### src/rtl/accessor_scheduler_if.sv
// Accessor-side handshake bundle: start/count towards the BRAM accessor, idle/done back.
interface accessor_scheduler_if #(
    parameter int CNT_BIT = 31
);
    logic               acc_idle_i;
    logic               acc_done_i;
    logic               acc_start_o;
    logic [CNT_BIT-1:0] acc_count_o;

    modport master (
        input  acc_idle_i,
        input  acc_done_i,
        output acc_start_o,
        output acc_count_o
    );

    modport slave (
        output acc_idle_i,
        output acc_done_i,
        input  acc_start_o,
        input  acc_count_o
    );
endinterface

### src/rtl/accessor_scheduler.sv
// Round-robin scheduler sharing one BRAM accessor between two requesters,
// with a wait-state watchdog and per-job status/elapsed-cycle report.
//
// state     | meaning
// ----------+---------------------------------------------------------
// S_IDLE    | waiting for an idle accessor and a request
// S_START   | one-cycle start pulse and ack to the winner
// S_WAIT_BUSY | accessor started, waiting for it to leave idle or finish
// S_WAIT_DONE | accessor running, waiting for done or watchdog
// S_RESP    | one-cycle done pulse with status/cycles to the owner
module accessor_scheduler #(
    parameter int CNT_BIT     = 31,
    parameter int CYC_W       = 16,
    parameter int TIMEOUT_CYC = 1024
) (
    input  logic               clk,
    input  logic               reset,
    input  logic               req0_i,
    input  logic [CNT_BIT-1:0] cnt0_i,
    output logic               ack0_o,
    output logic               done0_o,
    input  logic               req1_i,
    input  logic [CNT_BIT-1:0] cnt1_i,
    output logic               ack1_o,
    output logic               done1_o,
    output logic [1:0]         status_o,
    output logic [CYC_W-1:0]   cycles_o,
    accessor_scheduler_if.master acc,
    output logic               busy_o,
    output logic               grant_o
);

    localparam logic [CYC_W-1:0] CYC_MAX   = '1;
    localparam logic [CYC_W-1:0] TIMEOUT_V = CYC_W'(TIMEOUT_CYC);
    localparam logic [1:0] ST_OK      = 2'b00;
    localparam logic [1:0] ST_ZERO    = 2'b01;
    localparam logic [1:0] ST_TIMEOUT = 2'b10;

    typedef enum logic [2:0] {
        S_IDLE,
        S_START,
        S_WAIT_BUSY,
        S_WAIT_DONE,
        S_RESP
    } state_t;

    state_t             state;
    logic               last_grant;
    logic [CYC_W-1:0]   cyc_cnt;

    logic               pick1;
    logic               grant_ok;
    logic [CNT_BIT-1:0] sel_cnt;
    logic [CYC_W-1:0]   cyc_inc;
    logic               tmo_hit;

    always_comb begin
        pick1    = req1_i && (!req0_i || !last_grant);
        grant_ok = acc.acc_idle_i && (req0_i || req1_i);
        sel_cnt  = pick1 ? cnt1_i : cnt0_i;
        cyc_inc  = (cyc_cnt == CYC_MAX) ? cyc_cnt : cyc_cnt + CYC_W'(1);
        tmo_hit  = (cyc_inc >= TIMEOUT_V);
    end

    always_ff @(posedge clk) begin
        if (reset) begin
            state           <= S_IDLE;
            last_grant      <= 1'b1;
            cyc_cnt         <= '0;
            ack0_o          <= 1'b0;
            ack1_o          <= 1'b0;
            done0_o         <= 1'b0;
            done1_o         <= 1'b0;
            status_o        <= ST_OK;
            cycles_o        <= '0;
            acc.acc_start_o <= 1'b0;
            acc.acc_count_o <= '0;
            busy_o          <= 1'b0;
            grant_o         <= 1'b0;
        end else begin
            ack0_o          <= 1'b0;
            ack1_o          <= 1'b0;
            done0_o         <= 1'b0;
            done1_o         <= 1'b0;
            acc.acc_start_o <= 1'b0;
            case (state)
                S_IDLE: begin
                    if (grant_ok) begin
                        acc.acc_count_o <= sel_cnt;
                        grant_o         <= pick1;
                        last_grant      <= pick1;
                        busy_o          <= 1'b1;
                        ack0_o          <= !pick1;
                        ack1_o          <= pick1;
                        if (sel_cnt != '0) begin
                            acc.acc_start_o <= 1'b1;
                            cyc_cnt         <= '0;
                            state           <= S_START;
                        end else begin
                            // Zero count is rejected without touching the accessor.
                            done0_o  <= !pick1;
                            done1_o  <= pick1;
                            status_o <= ST_ZERO;
                            cycles_o <= '0;
                            state    <= S_RESP;
                        end
                    end
                end
                S_START: begin
                    cyc_cnt <= '0;
                    state   <= S_WAIT_BUSY;
                end
                S_WAIT_BUSY, S_WAIT_DONE: begin
                    cyc_cnt <= cyc_inc;
                    if (acc.acc_done_i || tmo_hit) begin
                        done0_o  <= !grant_o;
                        done1_o  <= grant_o;
                        status_o <= acc.acc_done_i ? ST_OK : ST_TIMEOUT;
                        cycles_o <= cyc_inc;
                        state    <= S_RESP;
                    end else if (state == S_WAIT_BUSY && !acc.acc_idle_i) begin
                        state <= S_WAIT_DONE;
                    end
                end
                S_RESP: begin
                    busy_o <= 1'b0;
                    state  <= S_IDLE;
                end
                default: state <= S_IDLE;
            endcase
        end
    end

endmodule

### src/flat_wrapper.sv
// flat-port wrapper written by rule: the top's interface ports become plain ports
module accessor_scheduler_flat 
#(
    parameter int CNT_BIT     = 31,
    parameter int CYC_W       = 16,
    parameter int TIMEOUT_CYC = 1024
)
  (clk, reset, req0_i, cnt0_i, ack0_o, done0_o, req1_i, cnt1_i, ack1_o, done1_o, status_o, cycles_o, busy_o, grant_o, acc_acc_idle_i, acc_acc_done_i, acc_acc_start_o, acc_acc_count_o);
  accessor_scheduler_if #(.CNT_BIT(CNT_BIT)) acc_i ();
  input  logic clk;
  input  logic reset;
  input  logic req0_i;
  input  logic [CNT_BIT-1:0] cnt0_i;
  output logic ack0_o;
  output logic done0_o;
  input  logic req1_i;
  input  logic [CNT_BIT-1:0] cnt1_i;
  output logic ack1_o;
  output logic done1_o;
  output logic [1:0] status_o;
  output logic [CYC_W-1:0] cycles_o;
  output logic busy_o;
  output logic grant_o;
  input wire logic [$bits(acc_i.acc_idle_i)-1:0] acc_acc_idle_i;
  input wire logic [$bits(acc_i.acc_done_i)-1:0] acc_acc_done_i;
  output wire logic [$bits(acc_i.acc_start_o)-1:0] acc_acc_start_o;
  output wire logic [$bits(acc_i.acc_count_o)-1:0] acc_acc_count_o;
  assign acc_i.acc_idle_i = acc_acc_idle_i;
  assign acc_i.acc_done_i = acc_acc_done_i;
  assign acc_acc_start_o = acc_i.acc_start_o;
  assign acc_acc_count_o = acc_i.acc_count_o;
  accessor_scheduler #(.CNT_BIT(CNT_BIT), .CYC_W(CYC_W), .TIMEOUT_CYC(TIMEOUT_CYC)) u_core (.clk(clk), .reset(reset), .req0_i(req0_i), .cnt0_i(cnt0_i), .ack0_o(ack0_o), .done0_o(done0_o), .req1_i(req1_i), .cnt1_i(cnt1_i), .ack1_o(ack1_o), .done1_o(done1_o), .status_o(status_o), .cycles_o(cycles_o), .acc(acc_i), .busy_o(busy_o), .grant_o(grant_o));
endmodule
### config.mk
export PLATFORM = ihp-sg13g2
export DESIGN_NAME = accessor_scheduler_flat
export DESIGN_NICKNAME = d
export VERILOG_FILES = /design/src/rtl/accessor_scheduler_if.sv /design/src/rtl/accessor_scheduler.sv /design/src/flat_wrapper.sv
export SDC_FILE = /design/constraint.sdc
export NUM_CORES = 1
export LEC_CHECK = 0
export ABC_AREA = 1
export BUFFER_PORTS_ARGS = -buffer_cell sg13g2_buf_2
export CAP_MARGIN = 20
export CORE_UTILIZATION = 45
export CTS_CLUSTER_DIAMETER = 50
export DETAILED_ROUTE_END_ITERATION = 8
export PLACE_DENSITY = 0.83
export SYNTH_ARGS = -nofsm -noshare
export SYNTH_HDL_FRONTEND = slang
export SYNTH_SLANG_ARGS = --single-unit
### constraint.sdc
create_clock -name clk -period 2.1 [get_ports clk]
set_input_delay 0.105 -clock clk [delete_from_list [all_inputs] [get_ports clk]]
set_output_delay 0.105 -clock clk [all_outputs]
set_load 0.01 [all_outputs]
### ihp-sg13g2_excerpts/config.mk
# From ihp-sg13g2/config.mk (excerpt)
# A value set with ?= is a default, which the design's own settings replace.
export DONT_USE_CELLS += \
sg13g2_lgcp_1 \
sg13g2_sighold \
sg13g2_slgcp_1 \
sg13g2_dfrbp_2
export CORE_MARGIN ?= 17.5
export PLACE_DENSITY ?= 0.65
export MIN_ROUTING_LAYER    ?= Metal2
export MAX_ROUTING_LAYER    ?= Metal5
### ihp-sg13g2_excerpts/tech.lef
# From ihp-sg13g2/lef/sg13g2_tech.lef (excerpt)
LAYER Metal1
  TYPE ROUTING ;
  DIRECTION HORIZONTAL ;
  PITCH 0.42 ;
  WIDTH 0.16 ;
END Metal1
LAYER Metal2
  TYPE ROUTING ;
  DIRECTION VERTICAL ;
  PITCH 0.48 ;
  WIDTH 0.20 ;
END Metal2
LAYER Metal3
  TYPE ROUTING ;
  DIRECTION HORIZONTAL ;
  PITCH 0.42 ;
  WIDTH 0.20 ;
END Metal3
LAYER Metal4
  TYPE ROUTING ;
  DIRECTION VERTICAL ;
  PITCH 0.48 ;
  WIDTH 0.20 ;
END Metal4
LAYER Metal5
  TYPE ROUTING ;
  DIRECTION HORIZONTAL ;
  PITCH 0.42 ;
  WIDTH 0.20 ;
END Metal5
# From ihp-sg13g2/lef/sg13g2_stdcell.lef (excerpt)
SITE CoreSite
  CLASS CORE ;
  SIZE 0.48 BY 3.78 ;
END CoreSite
### ihp-sg13g2_excerpts/setRC.tcl
# From ihp-sg13g2/setRC.tcl (excerpt)
# kohm/um and pF/um, for estimates until the routed wires are extracted.
set_layer_rc -layer Metal2 -resistance 2.53519E-03 -capacitance 1.69121E-04
set_layer_rc -layer Metal3 -resistance 1.54329E-03 -capacitance 1.82832E-04
set_layer_rc -layer Metal4 -resistance 6.31424E-04 -capacitance 1.66454E-04
set_layer_rc -layer Metal5 -resistance 6.84051E-04 -capacitance 8.57431E-05
set_wire_rc -signal -resistance 2.07259E-03 -capacitance 1.73072E-04
set_wire_rc -clock -resistance 2.48603E-03 -capacitance 1.44812E-04
### ihp-sg13g2_excerpts/cells.lib
/* Excerpt of the cell library that the flow read, with its values unchanged. Cells: for some kinds
   of gate, the type with the most total area after synthesis of run 1. Some cells of the worst
   setup path after layout of run 1 are included. Delay tables are given for some arcs of that path.
   Where several tables fit an arc's edges, the slowest sets its delay; tables that set no delay on
   this path are left out. Further tables are examples, with their first few index points only.
   Other cells, attributes and tables are omitted. */
/* ihp-sg13g2/lib/sg13g2_stdcell_typ_1p20V_25C.lib */
library (sg13g2_stdcell_typ_1p20V_25C) {
  delay_model : table_lookup;
  capacitive_load_unit (1,pf);
  leakage_power_unit : "1pW";
  time_unit : "1ns";
  voltage_unit : "1V";
  nom_temperature : 25;
  nom_voltage : 1.2;
  operating_conditions (sg13g2_stdcell_typ_1p20V_25C) {
    process : 1;
    temperature : 25;
    voltage : 1.2;
  }
  power_lut_template (POWER_7x7ds1) {
    variable_1 : input_transition_time;
    variable_2 : total_output_net_capacitance;
  }
  lu_table_template (TIMING_DELAY_7x7ds1) {
    variable_1 : input_net_transition;
    variable_2 : total_output_net_capacitance;
  }
  power_lut_template (passive_POWER_7x1ds1) {
    variable_1 : input_transition_time;
  }
  cell (sg13g2_a21oi_1) {
    area : 9.072;
    cell_leakage_power : 114.477;
    pin (Y) {
      direction : "output";
      function : "!((A1*A2)+B1)";
    }
    pin (A1) {
      direction : "input";
      capacitance : 0.00301392;
      rise_capacitance : 0.00298592;
      fall_capacitance : 0.00304192;
    }
    pin (A2) {
      direction : "input";
      capacitance : 0.00304949;
      rise_capacitance : 0.00309582;
      fall_capacitance : 0.00300316;
    }
    pin (B1) {
      direction : "input";
      capacitance : 0.00287829;
      rise_capacitance : 0.0029488;
      fall_capacitance : 0.00280779;
    }
  }
  cell (sg13g2_dfrbpq_1) {
    area : 48.9888;
    cell_leakage_power : 510.516;
    pin (Q) {
      direction : "output";
      function : "IQ";
    }
    pin (CLK) {
      direction : "input";
      capacitance : 0.00276968;
      rise_capacitance : 0.00296935;
      fall_capacitance : 0.00253673;
      internal_power () {
        rise_power (passive_POWER_7x1ds1) {
          index_1 ("0.0186, 0.0966, 0.174");
          values ( \
            "0.0110468, 0.0106605, 0.0106869" \
          );
        }
      }
    }
    pin (D) {
      direction : "input";
      capacitance : 0.00141962;
      rise_capacitance : 0.00140953;
      fall_capacitance : 0.00142972;
    }
    pin (RESET_B) {
      direction : "input";
      capacitance : 0.00508666;
      rise_capacitance : 0.00509659;
      fall_capacitance : 0.00507838;
    }
    ff (IQ,IQN) {
      clear : "RESET_B'";
      clocked_on : "CLK";
      next_state : "D";
    }
  }
  cell (sg13g2_nand2_1) {
    area : 7.2576;
    cell_leakage_power : 81.2456;
    pin (Y) {
      direction : "output";
      function : "!(A*B)";
    }
    pin (A) {
      direction : "input";
      capacitance : 0.00288593;
      rise_capacitance : 0.00292764;
      fall_capacitance : 0.00284422;
    }
    pin (B) {
      direction : "input";
      capacitance : 0.00297812;
      rise_capacitance : 0.00309603;
      fall_capacitance : 0.0028602;
    }
  }
  cell (sg13g2_nand3_1) {
    area : 9.072;
    pin (Y) {
      direction : "output";
      function : "!(A*B*C)";
      timing () {
        related_pin : "A";
        timing_sense : negative_unate;
        timing_type : combinational;
        cell_fall (TIMING_DELAY_7x7ds1) {
          index_1 ("0.0186, 0.0966, 0.174, 0.3294, 0.6408, 1.263, 2.5074");
          index_2 ("0.001, 0.0234, 0.039, 0.0648, 0.108, 0.18, 0.3");
          values ( \
            "0.0439296, 0.180243, 0.273306, 0.426913, 0.684112, 1.11264, 1.82685", \
            "0.0694206, 0.217081, 0.310674, 0.464647, 0.722055, 1.15111, 1.86538", \
            "0.0856332, 0.252329, 0.347774, 0.502035, 0.759518, 1.18809, 1.90242", \
            "0.108146, 0.311207, 0.416124, 0.575859, 0.834069, 1.2623, 1.97746", \
            "0.140848, 0.401689, 0.527262, 0.708536, 0.98259, 1.41476, 2.12781", \
            "0.187646, 0.531913, 0.692326, 0.915855, 1.23504, 1.70455, 2.43509", \
            "0.254861, 0.712685, 0.926169, 1.21319, 1.61689, 2.17871, 2.99382" \
          );
        }
      }
    }
    pin (A) {
      direction : "input";
      capacitance : 0.00287977;
      rise_capacitance : 0.00291574;
      fall_capacitance : 0.0028438;
    }
    pin (B) {
      direction : "input";
      capacitance : 0.00300949;
      rise_capacitance : 0.00311491;
      fall_capacitance : 0.00290407;
    }
    pin (C) {
      direction : "input";
      capacitance : 0.00297917;
      rise_capacitance : 0.00310025;
      fall_capacitance : 0.00285809;
    }
  }
  cell (sg13g2_o21ai_1) {
    area : 9.072;
    cell_leakage_power : 126.64;
    pin (Y) {
      direction : "output";
      function : "!((A1+A2)*B1)";
      timing () {
        related_pin : "B1";
        timing_sense : negative_unate;
        timing_type : combinational;
        when : "(!A1 * A2)";
        cell_rise (TIMING_DELAY_7x7ds1) {
          index_1 ("0.0186, 0.0966, 0.174, 0.3294, 0.6408, 1.263, 2.5074");
          index_2 ("0.001, 0.0234, 0.039, 0.0648, 0.108, 0.18, 0.3");
          values ( \
            "0.0262113, 0.103863, 0.156151, 0.242507, 0.386914, 0.627693, 1.0289", \
            "0.049992, 0.147256, 0.200681, 0.287231, 0.43188, 0.672791, 1.0747", \
            "0.0625123, 0.18345, 0.241251, 0.329751, 0.474512, 0.715363, 1.11694", \
            "0.0802571, 0.241576, 0.311932, 0.411152, 0.56194, 0.803997, 1.20556", \
            "0.103777, 0.328262, 0.421662, 0.547293, 0.722422, 0.979961, 1.38616", \
            "0.13537, 0.446501, 0.576663, 0.744918, 0.972709, 1.28196, 1.72688", \
            "0.176977, 0.604649, 0.788552, 1.02673, 1.33513, 1.7471, 2.29607" \
          );
        }
      }
      internal_power () {
        related_pin : "B1";
        rise_power (POWER_7x7ds1) {
          index_1 ("0.0186, 0.0966, 0.174");
          index_2 ("0.001, 0.0234, 0.039");
          values ( \
            "0.00172614, 0.00224959, 0.00224182", \
            "0.00156982, 0.00200902, 0.00204874", \
            "0.00172095, 0.00186158, 0.00200056" \
          );
        }
      }
    }
    pin (A1) {
      direction : "input";
      capacitance : 0.00337155;
      rise_capacitance : 0.00346418;
      fall_capacitance : 0.00327892;
    }
    pin (A2) {
      direction : "input";
      capacitance : 0.0033406;
      rise_capacitance : 0.00352754;
      fall_capacitance : 0.00315366;
    }
    pin (B1) {
      direction : "input";
      capacitance : 0.00320963;
      rise_capacitance : 0.00329962;
      fall_capacitance : 0.00311964;
    }
  }
}
---- Cells and area after synthesis of run 1, for the excerpt's cell types ----
instances and area
  library cell      count  total area (µm²)
  dfrbpq_1          76     3723.1
  o21ai_1           62     562.5
  nand2_1           74     537.1
  a21oi_1           36     326.6
  nand3_1           13     117.9
  other types (21)  185    1723.7
  total             446    6990.9

---- Worst setup path after layout of run 1, arc by arc ----
With extracted wires. A load is pins plus wire; the timer also models wire resistance, so a delay can differ from the table's value at that load.
launch
  path kind ............................... reg2reg
  launch clock arrival .................... 0.3250 ns
arcs
  library cell  pins    transitions  input wire delay (ns)  input slew (ns)  load (pF)  arc delay (ns)
  dfrbpq_1      CLK->Q  rise->rise   0.0000                 0.0328           0.0207     0.2204
  nand2_2       A->Y    rise->fall   0.0003                 0.0914           0.0179     0.0914
  nor3_2        B->Y    fall->rise   0.0001                 0.0733           0.0118     0.1309
  nand4_1       B->Y    rise->fall   0.0001                 0.1095           0.0110     0.1828
  nor3_2        A->Y    fall->rise   0.0001                 0.1555           0.0156     0.1736
  nand4_1       B->Y    rise->fall   0.0002                 0.1341           0.0146     0.2208
  nor3_2        C->Y    fall->rise   0.0001                 0.1944           0.0070     0.1169
  nand3_1       A->Y    rise->fall   0.0000                 0.1031           0.0072     0.1122
  buf_1         A->X    fall->fall   0.0000                 0.0919           0.0310     0.1570
  buf_2         A->X    fall->fall   0.0003                 0.1019           0.0376     0.1489
  o21ai_1       B1->Y   fall->rise   0.0006                 0.0709           0.0040     0.0543
  and2_1        A->X    rise->rise   0.0000                 0.0765           0.0115     0.1227
  nand2_1       B->Y    rise->fall   0.0001                 0.0593           0.0041     0.0618
  a21oi_1       A2->Y   fall->rise   0.0000                 0.0476           0.0030     0.0771
at the end point
  data arrival time ....................... 2.1979 ns
  required time ........................... 2.2980 ns
  path slack .............................. 0.1002 ns

==> impl_metrics.json, run 1 <==
{
  "total_power_mw": 3.97,
  "drv_fanout": 1,
  "htreeDepth": 4,
  "synth.top_cells.by_area": "dfrbpq_1, o21ai_1, nand2_1",
  "synth_ff_type": "dfrbpq_1",
  "fin_crit_ps": 2000,
  "crit_arrival_ps": 2200,
  "drt-total-wl_mm": 15.6,
  "setup_viol": 0,
  "status": "finished with violations",
  "drv_slew": 0,
  "yosys.area.top_type_share_pct": 53.3,
  "rr_worst_depth": 13,
  "tns_ps": 0,
  "place_area_sq_um": 8810,
  "drt-pass1-iter-count": 4,
  "cts_tree": "done",
  "power_leakage_nw": 403,
  "slew_headroom_pct": 88.5,
  "cp.required_ps": 2300,
  "yosys_warnings": 1,
  "drt-wirelength-per-cell_microns": 22.5,
  "finish.instance_area_sq_um": 9350,
  "violations": "fanout limit",
  "clock_path_buffers": 2,
  "power_density_nw_per_um2": 424,
  "synthDistinctLibCells": 26,
  "core_area_sq_um": 15000,
  "gp_congestion": 0.483,
  "dr_wl_metal4_microns": 639,
  "p_int_mw": 3.08,
  "cts-root-buf": "buf_4",
  "gr-usage-all-layers_pct": 8.31,
  "clkTransAtPathRegs_ps": 30,
  "die_x_microns": 160,
  "wl_metal2_mm": 9.29,
  "min_period_over_period_pct": 95.2,
  "start_kind": "register",
  "fin_nets": 761,
  "start_util_pct": 46.5,
  "synth-seq-cells": 76,
  "synth_cells": 446,
  "drc": 0,
  "fmax_ghz": 0.500,
  "antenna_found_initial": 0,
  "io_buffers": 123,
  "netlist_area_sq_um": 6990,
  "drtIter0Drc": 195,
  "top_layer_used": "Metal4",
  "hpwl_mm": 13.0,
  "cp_max_fo": 8,
  "p_clk_share_pct": 24.0,
  "seqPwrFrac_pct": 56.7,
  "tightestPinTransition_ps": 288,
  "synth_area_leader_cell": "dfrbpq_1",
  "vdd_drop_max_uv": 6330,
  "gr-total-overflow": 0,
  "finalClockSkew_ps": 4.68,
  "fill_cells": 807,
  "combPwrFrac_pct": 19.3,
  "criticalPathCategory": "register to register",
  "synth_area_per_cell_sq_um": 15.7,
  "numCtsBuffers": 17,
  "routed_via_density": 5.31,
  "hold_path_class": "primary input to register",
  "antenna_cells": 0,
  "p_sw_share_pct": 22.4,
  "cts.sink_count": 76,
  "grt_max_degree": 17,
  "grt_pass1_vias": 3670,
  "clock_latency_ps": 330,
  "critPathCaptureType": "register",
  "hold_viol": 0,
  "taps": 0,
  "drive_gt1_share_pct": 25.3,
  "ant_nets": 0,
  "rows": 32,
  "die_h_microns": 160,
  "pin_count": 124,
  "max_cap_violations": 0,
  "area_growth_pct": 33.7,
  "dieArea_sq_um": 25500,
  "switchingPower_uw": 887,
  "vias": 3688,
  "dr_wl_metal3_mm": 5.71,
  "grt_pass1_wl_mm": 24.2,
  "ys_seq_area_share_pct": 53.3,
  "whs_path_depth": 3
}
[per-layer routing]
layer   up-vias  GRT usage, %
Metal1     1939             -
Metal2     1641          24.0
Metal3      108          10.9
Metal4        0             0
Metal5        -             0
[cells by family (layout without fill, tap and decap cells)]
| family | after synthesis | count (layout) | synth area share [%] |
|---|---|---|---|
| simple gates | 176 | 176 | 20.9 |
| compound gates | 110 | 110 | 15.1 |
| flops | 76 | 76 | 53.3 |
| buf+inv | 65 | 239 | 6.07 |
| mux | 16 | 16 | 4.15 |
| xor+xnor | 2 | 2 | 0.415 |
| other cells | 1 | 76 | 0.104 |
[Yosys cell counts (3+ instances only)]
master and count:
inv_1 45, buf_1 15, nand2_1 74, a21o_1 3
a21oi_2 9, nand3_1 13, mux2_1 16, o21ai_1 62
nor3_1 7, and2_1 9, nor3_2 3, nand2b_1 18
dfrbpq_1 76, a21oi_1 36, nor2_1 34, nand2_2 9
nand4_1 4
[worst max-delay path, cell delays in order (launching register included)]
cell and delay [ps]:
dfrbpq_1 220, nand2_2 90, nor3_2 130, nand4_1 180
nor3_2 170, nand4_1 220, nor3_2 120, nand3_1 110
buf_1 160, buf_2 150, o21ai_1 50, and2_1 120
nand2_1 60, a21oi_1 80
[sequential cells by signal (all words and copies together), names as in the netlist]
signal                  count
u_core.last_grant           1
u_core.status_o             2
u_core.grant_o              1
u_core.cycles_o            16
u_core.busy_o               1
u_core.done0_o              1
u_core.acc.acc_count_o     31
u_core.ack0_o               1
u_core.state                3
u_core.cyc_cnt             16
u_core.done1_o              1
u_core.ack1_o               1
u_core.acc.acc_start_o      1
[layout make-up]
type	instances	area [sq um]	share of cell area, %
sequential	76	3720	39.8
multi-input combinational	304	2850	30.5
timing repair buffer	173	1560	16.7
tie	76	552	5.90
clock buffer	17	392	4.19
inverter	45	245	2.62
clock inverter	4	21.8	0.233
[stage by stage]
step / setup slack (ps) / std cells / util [%] / hold WS [ps]
2_1_floorplan: 291 / 521 / - / 258
5_1_grt: -50.1 / 695 / 62.2 / 15.6
4_1_cts: 20.2 / 688 / 61.6 / 35.6
6_report: 100 / 695 / 62.2 / 35.4
3_3_place_gp: 130 / 664 / 58.6 / 280
3_5_place_dp: 4.24 / 664 / 58.6 / 282
[power groups by stage]
stage	logic, mW	clock network, mW	registers [mW]
after floorplan	0.395	0	2.29
after global placement	0.720	0	2.26
after detailed placement	0.740	0	2.27
after CTS	0.753	0.975	2.25
after global routing	0.844	1.04	2.26
final	0.766	0.952	2.25
[cell usage in the layout (no fill, tap or decap)]
cell           instances
a21o_1                 3
a21oi_1               36
a21oi_2                9
and2_1                 9
buf_1                 37
buf_2                129
buf_4                  4
buf_8                 18
dfrbpq_1              76
dlygate4sd3_1          2
inv_1                 49
mux2_1                16
nand2_1               72
nand2_2               11
nand2b_1              18
nand3_1               13
nand3b_1               2
nand4_1                4
nor2_1                34
nor2b_1                1
nor2b_2                1
nor3_1                 6
nor3_2                 4
nor4_1                 1
o21ai_1               62
tiehi                 76
xnor2_1                2
[final timing paths]
kind,startpoint,to,slack (ps)
hold reg to reg,u_core.acc.acc_count_o[4],u_core.acc.acc_count_o[4],290
setup reg to reg,u_core.cyc_cnt[0],u_core.cycles_o[2],100
setup / recovery,u_core.cyc_cnt[0],u_core.cycles_o[2],100
hold / removal,req1_i,u_core.ack1_o,40
[repair_timing]
action                     CTS  global route
setup endpoints to repair    5            37
pin swaps                    1             8
hold buffers                 2             0
hold endpoints to repair     2             0
setup buffers                1             7
resized for setup            0             5
Power figures use the tool's default switching activity.
==> run 2, diff against run 1 <==
--- a/config.mk
+++ b/config.mk
@@ -6,12 +6,12 @@
 export NUM_CORES = 1
 export LEC_CHECK = 0
 export ABC_AREA = 1
-export BUFFER_PORTS_ARGS = -buffer_cell sg13g2_buf_2
 export CAP_MARGIN = 20
 export CORE_UTILIZATION = 45
 export CTS_CLUSTER_DIAMETER = 50
 export DETAILED_ROUTE_END_ITERATION = 8
-export PLACE_DENSITY = 0.83
+export DONT_BUFFER_PORTS = 1
+export PLACE_DENSITY = 0.74
 export SYNTH_ARGS = -nofsm -noshare
 export SYNTH_HDL_FRONTEND = slang
 export SYNTH_SLANG_ARGS = --single-unit
==> impl_metrics.json, run 2 (synthesis gave the netlist of run 1 again) <==
{
  "slew_headroom_pct": 87.9,
  "gr-total-overflow": 0,
  "violations": "fanout limit",
  "reg_top3": "u_core.acc.acc_count_o: 31 flops, u_core.cyc_cnt: 16 flops, u_core.cycles_o: 16 flops",
  "start_util_pct": 46.5,
  "drv_slew": 0,
  "drt-pass1-iter-count": 4,
  "drt-total-wl_mm": 16.7,
  "final_common_cell": "tiehi",
  "clkTransAtPathRegs_ps": 30,
  "critPathCaptureType": "register",
  "post-place-ws_ps": 87.0,
  "fin_nets": 708,
  "hpwl_mm": 11.6,
  "cts.sink_count": 76,
  "cpMaxStageDelayCell": "dfrbpq_2",
  "antenna_found_initial": 0,
  "cp.required_ps": 2320,
  "max_cap_violations": 0,
  "place_area_sq_um": 7600,
  "cp_top_family": "buffers and inverters",
  "power_density_nw_per_um2": 429,
  "grt_pass1_vias": 3425,
  "largest_register_ff_count": 31,
  "most-common-layout-cells": "tiehi, nand2_1, dfrbpq_1",
  "core_area_sq_um": 15000,
  "taps": 0,
  "crit_arrival_ps": 2240,
  "status": "finished with violations",
  "cp_max_fo": 4,
  "multi_input_area_sq_um": 2880,
  "htreeDepth": 4,
  "cts-root-buf": "buf_4",
  "max_stage_delay_ps": 200,
  "fmax_ghz": 0.494,
  "crit_buf_inv": 16,
  "pin_count": 124,
  "clock_path_buffers": 2,
  "die_x_microns": 160,
  "setup_slack_ps": 76.3,
  "start_kind": "register",
  "numCtsBuffers": 17,
  "clock_latency_ps": 340,
  "rows": 32,
  "post-route-util_pct": 61.3,
  "finalClockSkew_ps": 12.8,
  "routed_via_density": 5.70,
  "worst_path_most_repeated_cell": "buf_1",
  "drv_fanout": 1,
  "gp_congestion": 0.535,
  "total_power_mw": 3.96,
  "area_growth_pct": 31.8,
  "min_period_over_period_pct": 96.4,
  "vias": 3661,
  "power_leakage_nw": 418,
  "regToRegSetupSlack_ps": 80,
  "whs_ps": 7.77,
  "ant_nets": 0,
  "finish.instance_area_sq_um": 9220,
  "grt_max_degree": 39,
  "die_h_microns": 160,
  "vdd_drop_max_uv": 8180,
  "ff_latch_area_sq_um": 3730,
  "drc": 0,
  "grt_pass1_wl_mm": 24.0,
  "fin_crit_ps": 2020,
  "setup_viol": 0,
  "hold_viol": 0,
  "largest_register": "u_core.acc.acc_count_o",
  "drt-wirelength-per-cell_microns": 26.0,
  "critical_path.cell_chain": "nand2_2 -> nor3_2 -> buf_1 -> buf_1 -> buf_1 -> buf_1 -> buf_1 -> buf_1 -> buf_1 -> buf_1 -> buf_1 -> buf_1 -> buf_1 -> buf_1 -> buf_1 -> buf_1 -> buf_1 -> buf_1 -> nor2_1 -> nand2b_1 -> a21oi_1 -> nand2_1 -> a21oi_1",
  "antenna_cells": 0,
  "drive_gt1_share_pct": 9.50,
  "criticalPathCategory": "register to register",
  "cts_tree": "done",
  "gr-usage-all-layers_pct": 8.43,
  "dieArea_sq_um": 25500,
  "fill_cells": 782,
  "drtIter0Drc": 235,
  "hold_path_class": "primary input to register",
  "io_buffers": 0,
  "tightestPinTransition_ps": 304
}
==> run 2: worst register-to-register path: stages, from the launching register on <==
cell      delay [ps]
dfrbpq_2         200
nand2_2           60
nor3_2           140
buf_1            110
buf_1             70
buf_1             60
buf_1             60
buf_1             70
buf_1             70
buf_1             60
buf_1             60
buf_1             70
buf_1             70
buf_1             70
buf_1             70
buf_1             70
buf_1             70
buf_1             70
buf_1             60
nor2_1            30
nand2b_1          80
a21oi_1          120
nand2_1           80
a21oi_1           80
==> run 2: final timing paths <==
| kind | startpoint | endpoint | cells past startpoint |
|---|---|---|---|
| setup / recovery | u_core.cyc_cnt[0] | u_core.cycles_o[4] | 23 |
| hold / removal | acc_acc_idle_i | u_core.done0_o | 4 |
| setup reg to reg | u_core.cyc_cnt[0] | u_core.cycles_o[4] | 23 |
| hold reg to reg | u_core.last_grant | u_core.last_grant | 2 |
==> run 2: power breakdown <==
part / internal (mW) / switching [mW]
clock: 0.580 / 0.378
sequential: 2.19 / 0.115
combinational: 0.295 / 0.398
total: 3.07 / 0.891
==> run 2: cell type report <==
class	count	share of cell area, %
sequential	76	40.5
multi-input combinational	304	31.2
clock buffer	17	4.25
timing repair buffer	120	15.2
tie	76	5.98
inverter	45	2.66
clock inverter	4	0.236
==> run 2: routing by layer <==
layer | wire [microns] | up-vias | track usage [%] | part of all wire, %
Metal1 | - | 1834 | - | -
Metal2 | 9450 | 1672 | 23.5 | 57
Metal3 | 6320 | 153 | 11.5 | 38
Metal4 | 922 | 2 | 0.249 | 5.5
Metal5 | 6 | - | 0 | 0.036
==> run 2: metrics by stage <==
stage | std cells | TNS, ps
2_1_floorplan | 521 | 0
4_1_cts | 604 | 0
3_5_place_dp | 532 | 0
6_report | 642 | 0
5_1_grt | 642 | -390
3_3_place_gp | 532 | 0
==> run 2: what timing repair did <==
item	in CTS	in global routing
hold buffers	51	1
endpoints found under the hold margin	66	1
setup buffers	0	31
endpoints found under the setup margin	0	35
resized for setup	0	22
==> run 3, diff against run 2 <==
--- a/config.mk
+++ b/config.mk
@@ -12,6 +12,7 @@
 export DETAILED_ROUTE_END_ITERATION = 8
 export DONT_BUFFER_PORTS = 1
 export PLACE_DENSITY = 0.74
+export SLEW_MARGIN = 20
 export SYNTH_ARGS = -nofsm -noshare
 export SYNTH_HDL_FRONTEND = slang
 export SYNTH_SLANG_ARGS = --single-unit
==> constraint.sdc (replaced) <==
create_clock -name clk -period 2.1 [get_ports clk]
set_input_delay 0.42 -clock clk [delete_from_list [all_inputs] [get_ports clk]]
set_output_delay 0.42 -clock clk [all_outputs]
set_load 0.01 [all_outputs]
==> impl_metrics.json, run 3 (synthesis gave the netlist of run 1 again) <==
{
  "status": "finished with violations",
  "violations": "fanout limit",
  "taps": 0,
  "power_leakage_nw": 454,
  "core_area_sq_um": 15000,
  "criticalPathCategory": "register to register",
  "finalClockSkew_ps": 6.45,
  "routed_via_density": 5.60,
  "numCtsBuffers": 17,
  "cts_tree": "done",
  "clock_path_buffers": 2,
  "die_x_microns": 160,
  "drive_gt1_share_pct": 9.81,
  "clkTransAtPathRegs_ps": 30,
  "min_period_over_period_pct": 98.6,
  "fin_crit_ps": 2070,
  "die_h_microns": 160,
  "most-common-layout-cells": "tiehi, dfrbpq_1, nand2_1",
  "hold_viol": 0,
  "start_util_pct": 46.5,
  "multi_input_area_sq_um": 2850,
  "tns_ps": 0,
  "critPathCaptureType": "register",
  "start_kind": "register",
  "hold_path_class": "primary input to register",
  "pin_count": 124,
  "drv_fanout": 1,
  "tightestPinTransition_ps": 244,
  "power_density_nw_per_um2": 458,
  "drt-total-wl_mm": 14.8,
  "final_common_cell": "tiehi",
  "vdd_drop_max_uv": 12500,
  "drv_slew": 0,
  "gr-total-overflow": 0,
  "area_growth_pct": 19.6,
  "largest_register_ff_count": 31,
  "antenna_found_initial": 0,
  "grt_pass1_vias": 3252,
  "fin_cells": 591,
  "place_inst": 536,
  "reg_top3": "u_core.acc.acc_count_o: 31 flops, u_core.cyc_cnt: 16 flops, u_core.cycles_o: 16 flops",
  "cts_hold_buf": 0,
  "hpwl_mm": 11.6,
  "htreeDepth": 4,
  "drt-wirelength-per-cell_microns": 25.1,
  "slew_headroom_pct": 90.3,
  "drtIter0Drc": 170,
  "fmax_ghz": 0.483,
  "cp_max_fo": 4,
  "crit_arrival_ps": 2280,
  "grt_max_degree": 40,
  "fin_nets": 657,
  "largest_register": "u_core.acc.acc_count_o",
  "cts.sink_count": 76,
  "vias": 3308,
  "gr-usage-all-layers_pct": 7.70,
  "max_cap_violations": 0,
  "cp.required_ps": 2310,
  "gp_congestion": 0.519,
  "clock_latency_ps": 330,
  "cts-root-buf": "buf_4",
  "grt_pass1_wl_mm": 22.0,
  "dieArea_sq_um": 25500,
  "io_buffers": 0,
  "setup_viol": 0,
  "fill_cells": 845,
  "drc": 0,
  "antenna_cells": 0,
  "rsz0062_at_grt": "true",
  "post-route-util_pct": 55.6,
  "ant_nets": 0,
  "ff_latch_area_sq_um": 3730,
  "rows": 32,
  "drt-pass1-iter-count": 4
}
run 3: worst max-delay path, cell delays in order, from the launching register on:
cell,delay (ps)
dfrbpq_2,200
nand2_2,80
nor3_2,150
nand4_1,220
buf_1,120
buf_1,80
buf_1,70
buf_1,60
buf_1,70
buf_1,70
buf_1,60
buf_1,60
buf_1,70
buf_1,60
buf_1,70
buf_1,70
buf_1,80
buf_1,80
buf_1,70
inv_1,30
o21ai_1,70
nand3_1,50
a21oi_1,60
run 3: what timing repair did:
item,CTS,global route
setup buffers,0,35
endpoints found under the setup margin,0,36
gates resized for setup,0,8
run 3: final timing paths:
| check | depth (start not counted) | from | slack [ps] | endpoint |
|---|---|---|---|---|
| hold / removal | 1 | reset | 140 | u_core.cycles_o[10] |
| setup reg to reg | 22 | u_core.cyc_cnt[0] | 30 | u_core.cycles_o[6] |
| hold reg to reg | 2 | u_core.acc.acc_count_o[6] | 320 | u_core.acc.acc_count_o[6] |
| setup / recovery | 22 | u_core.cyc_cnt[0] | 30 | u_core.cycles_o[6] |
run 3: area by class of cell:
cell class / instances / share of cell area, %
Inverter: 45 / 2.93
Sequential cell: 76 / 44.6
Clock inverter: 4 / 0.260
Tie cell: 76 / 6.60
Clock buffer: 17 / 4.69
Multi-Input combinational cell: 304 / 34.0
Timing Repair Buffer: 69 / 6.92
run 3: power breakdown:
group	switching [mW]	internal (mW)
logic	0.354	0.217
clock network	0.373	0.579
registers	0.116	2.19
total	0.843	2.99
run 3: routing by layer:
layer / vias to the layer above / track usage, % / routed length [microns]
Metal1: 1732 / - / -
Metal2: 1458 / 20.9 / 8380
Metal3: 116 / 11.1 / 5830
Metal4: 2 / 0 / 615
Metal5: - / 0 / 7
run 3: per-stage QoR:
| stage | total power, mW | cell area (sq um) | hold slack (ps) | setup WS [ps] |
|---|---|---|---|---|
| finish | 3.83 | 8360 | 139 | 30.1 |
| global route | 4.00 | 8360 | 134 | -76.6 |
| CTS | 3.85 | 8090 | 147 | 96.9 |
| detailed placement | 2.89 | 7680 | 318 | -74.1 |
| global placement | 2.87 | 7680 | 309 | -58.6 |
| floorplan | 2.68 | 7540 | 267 | 137 |
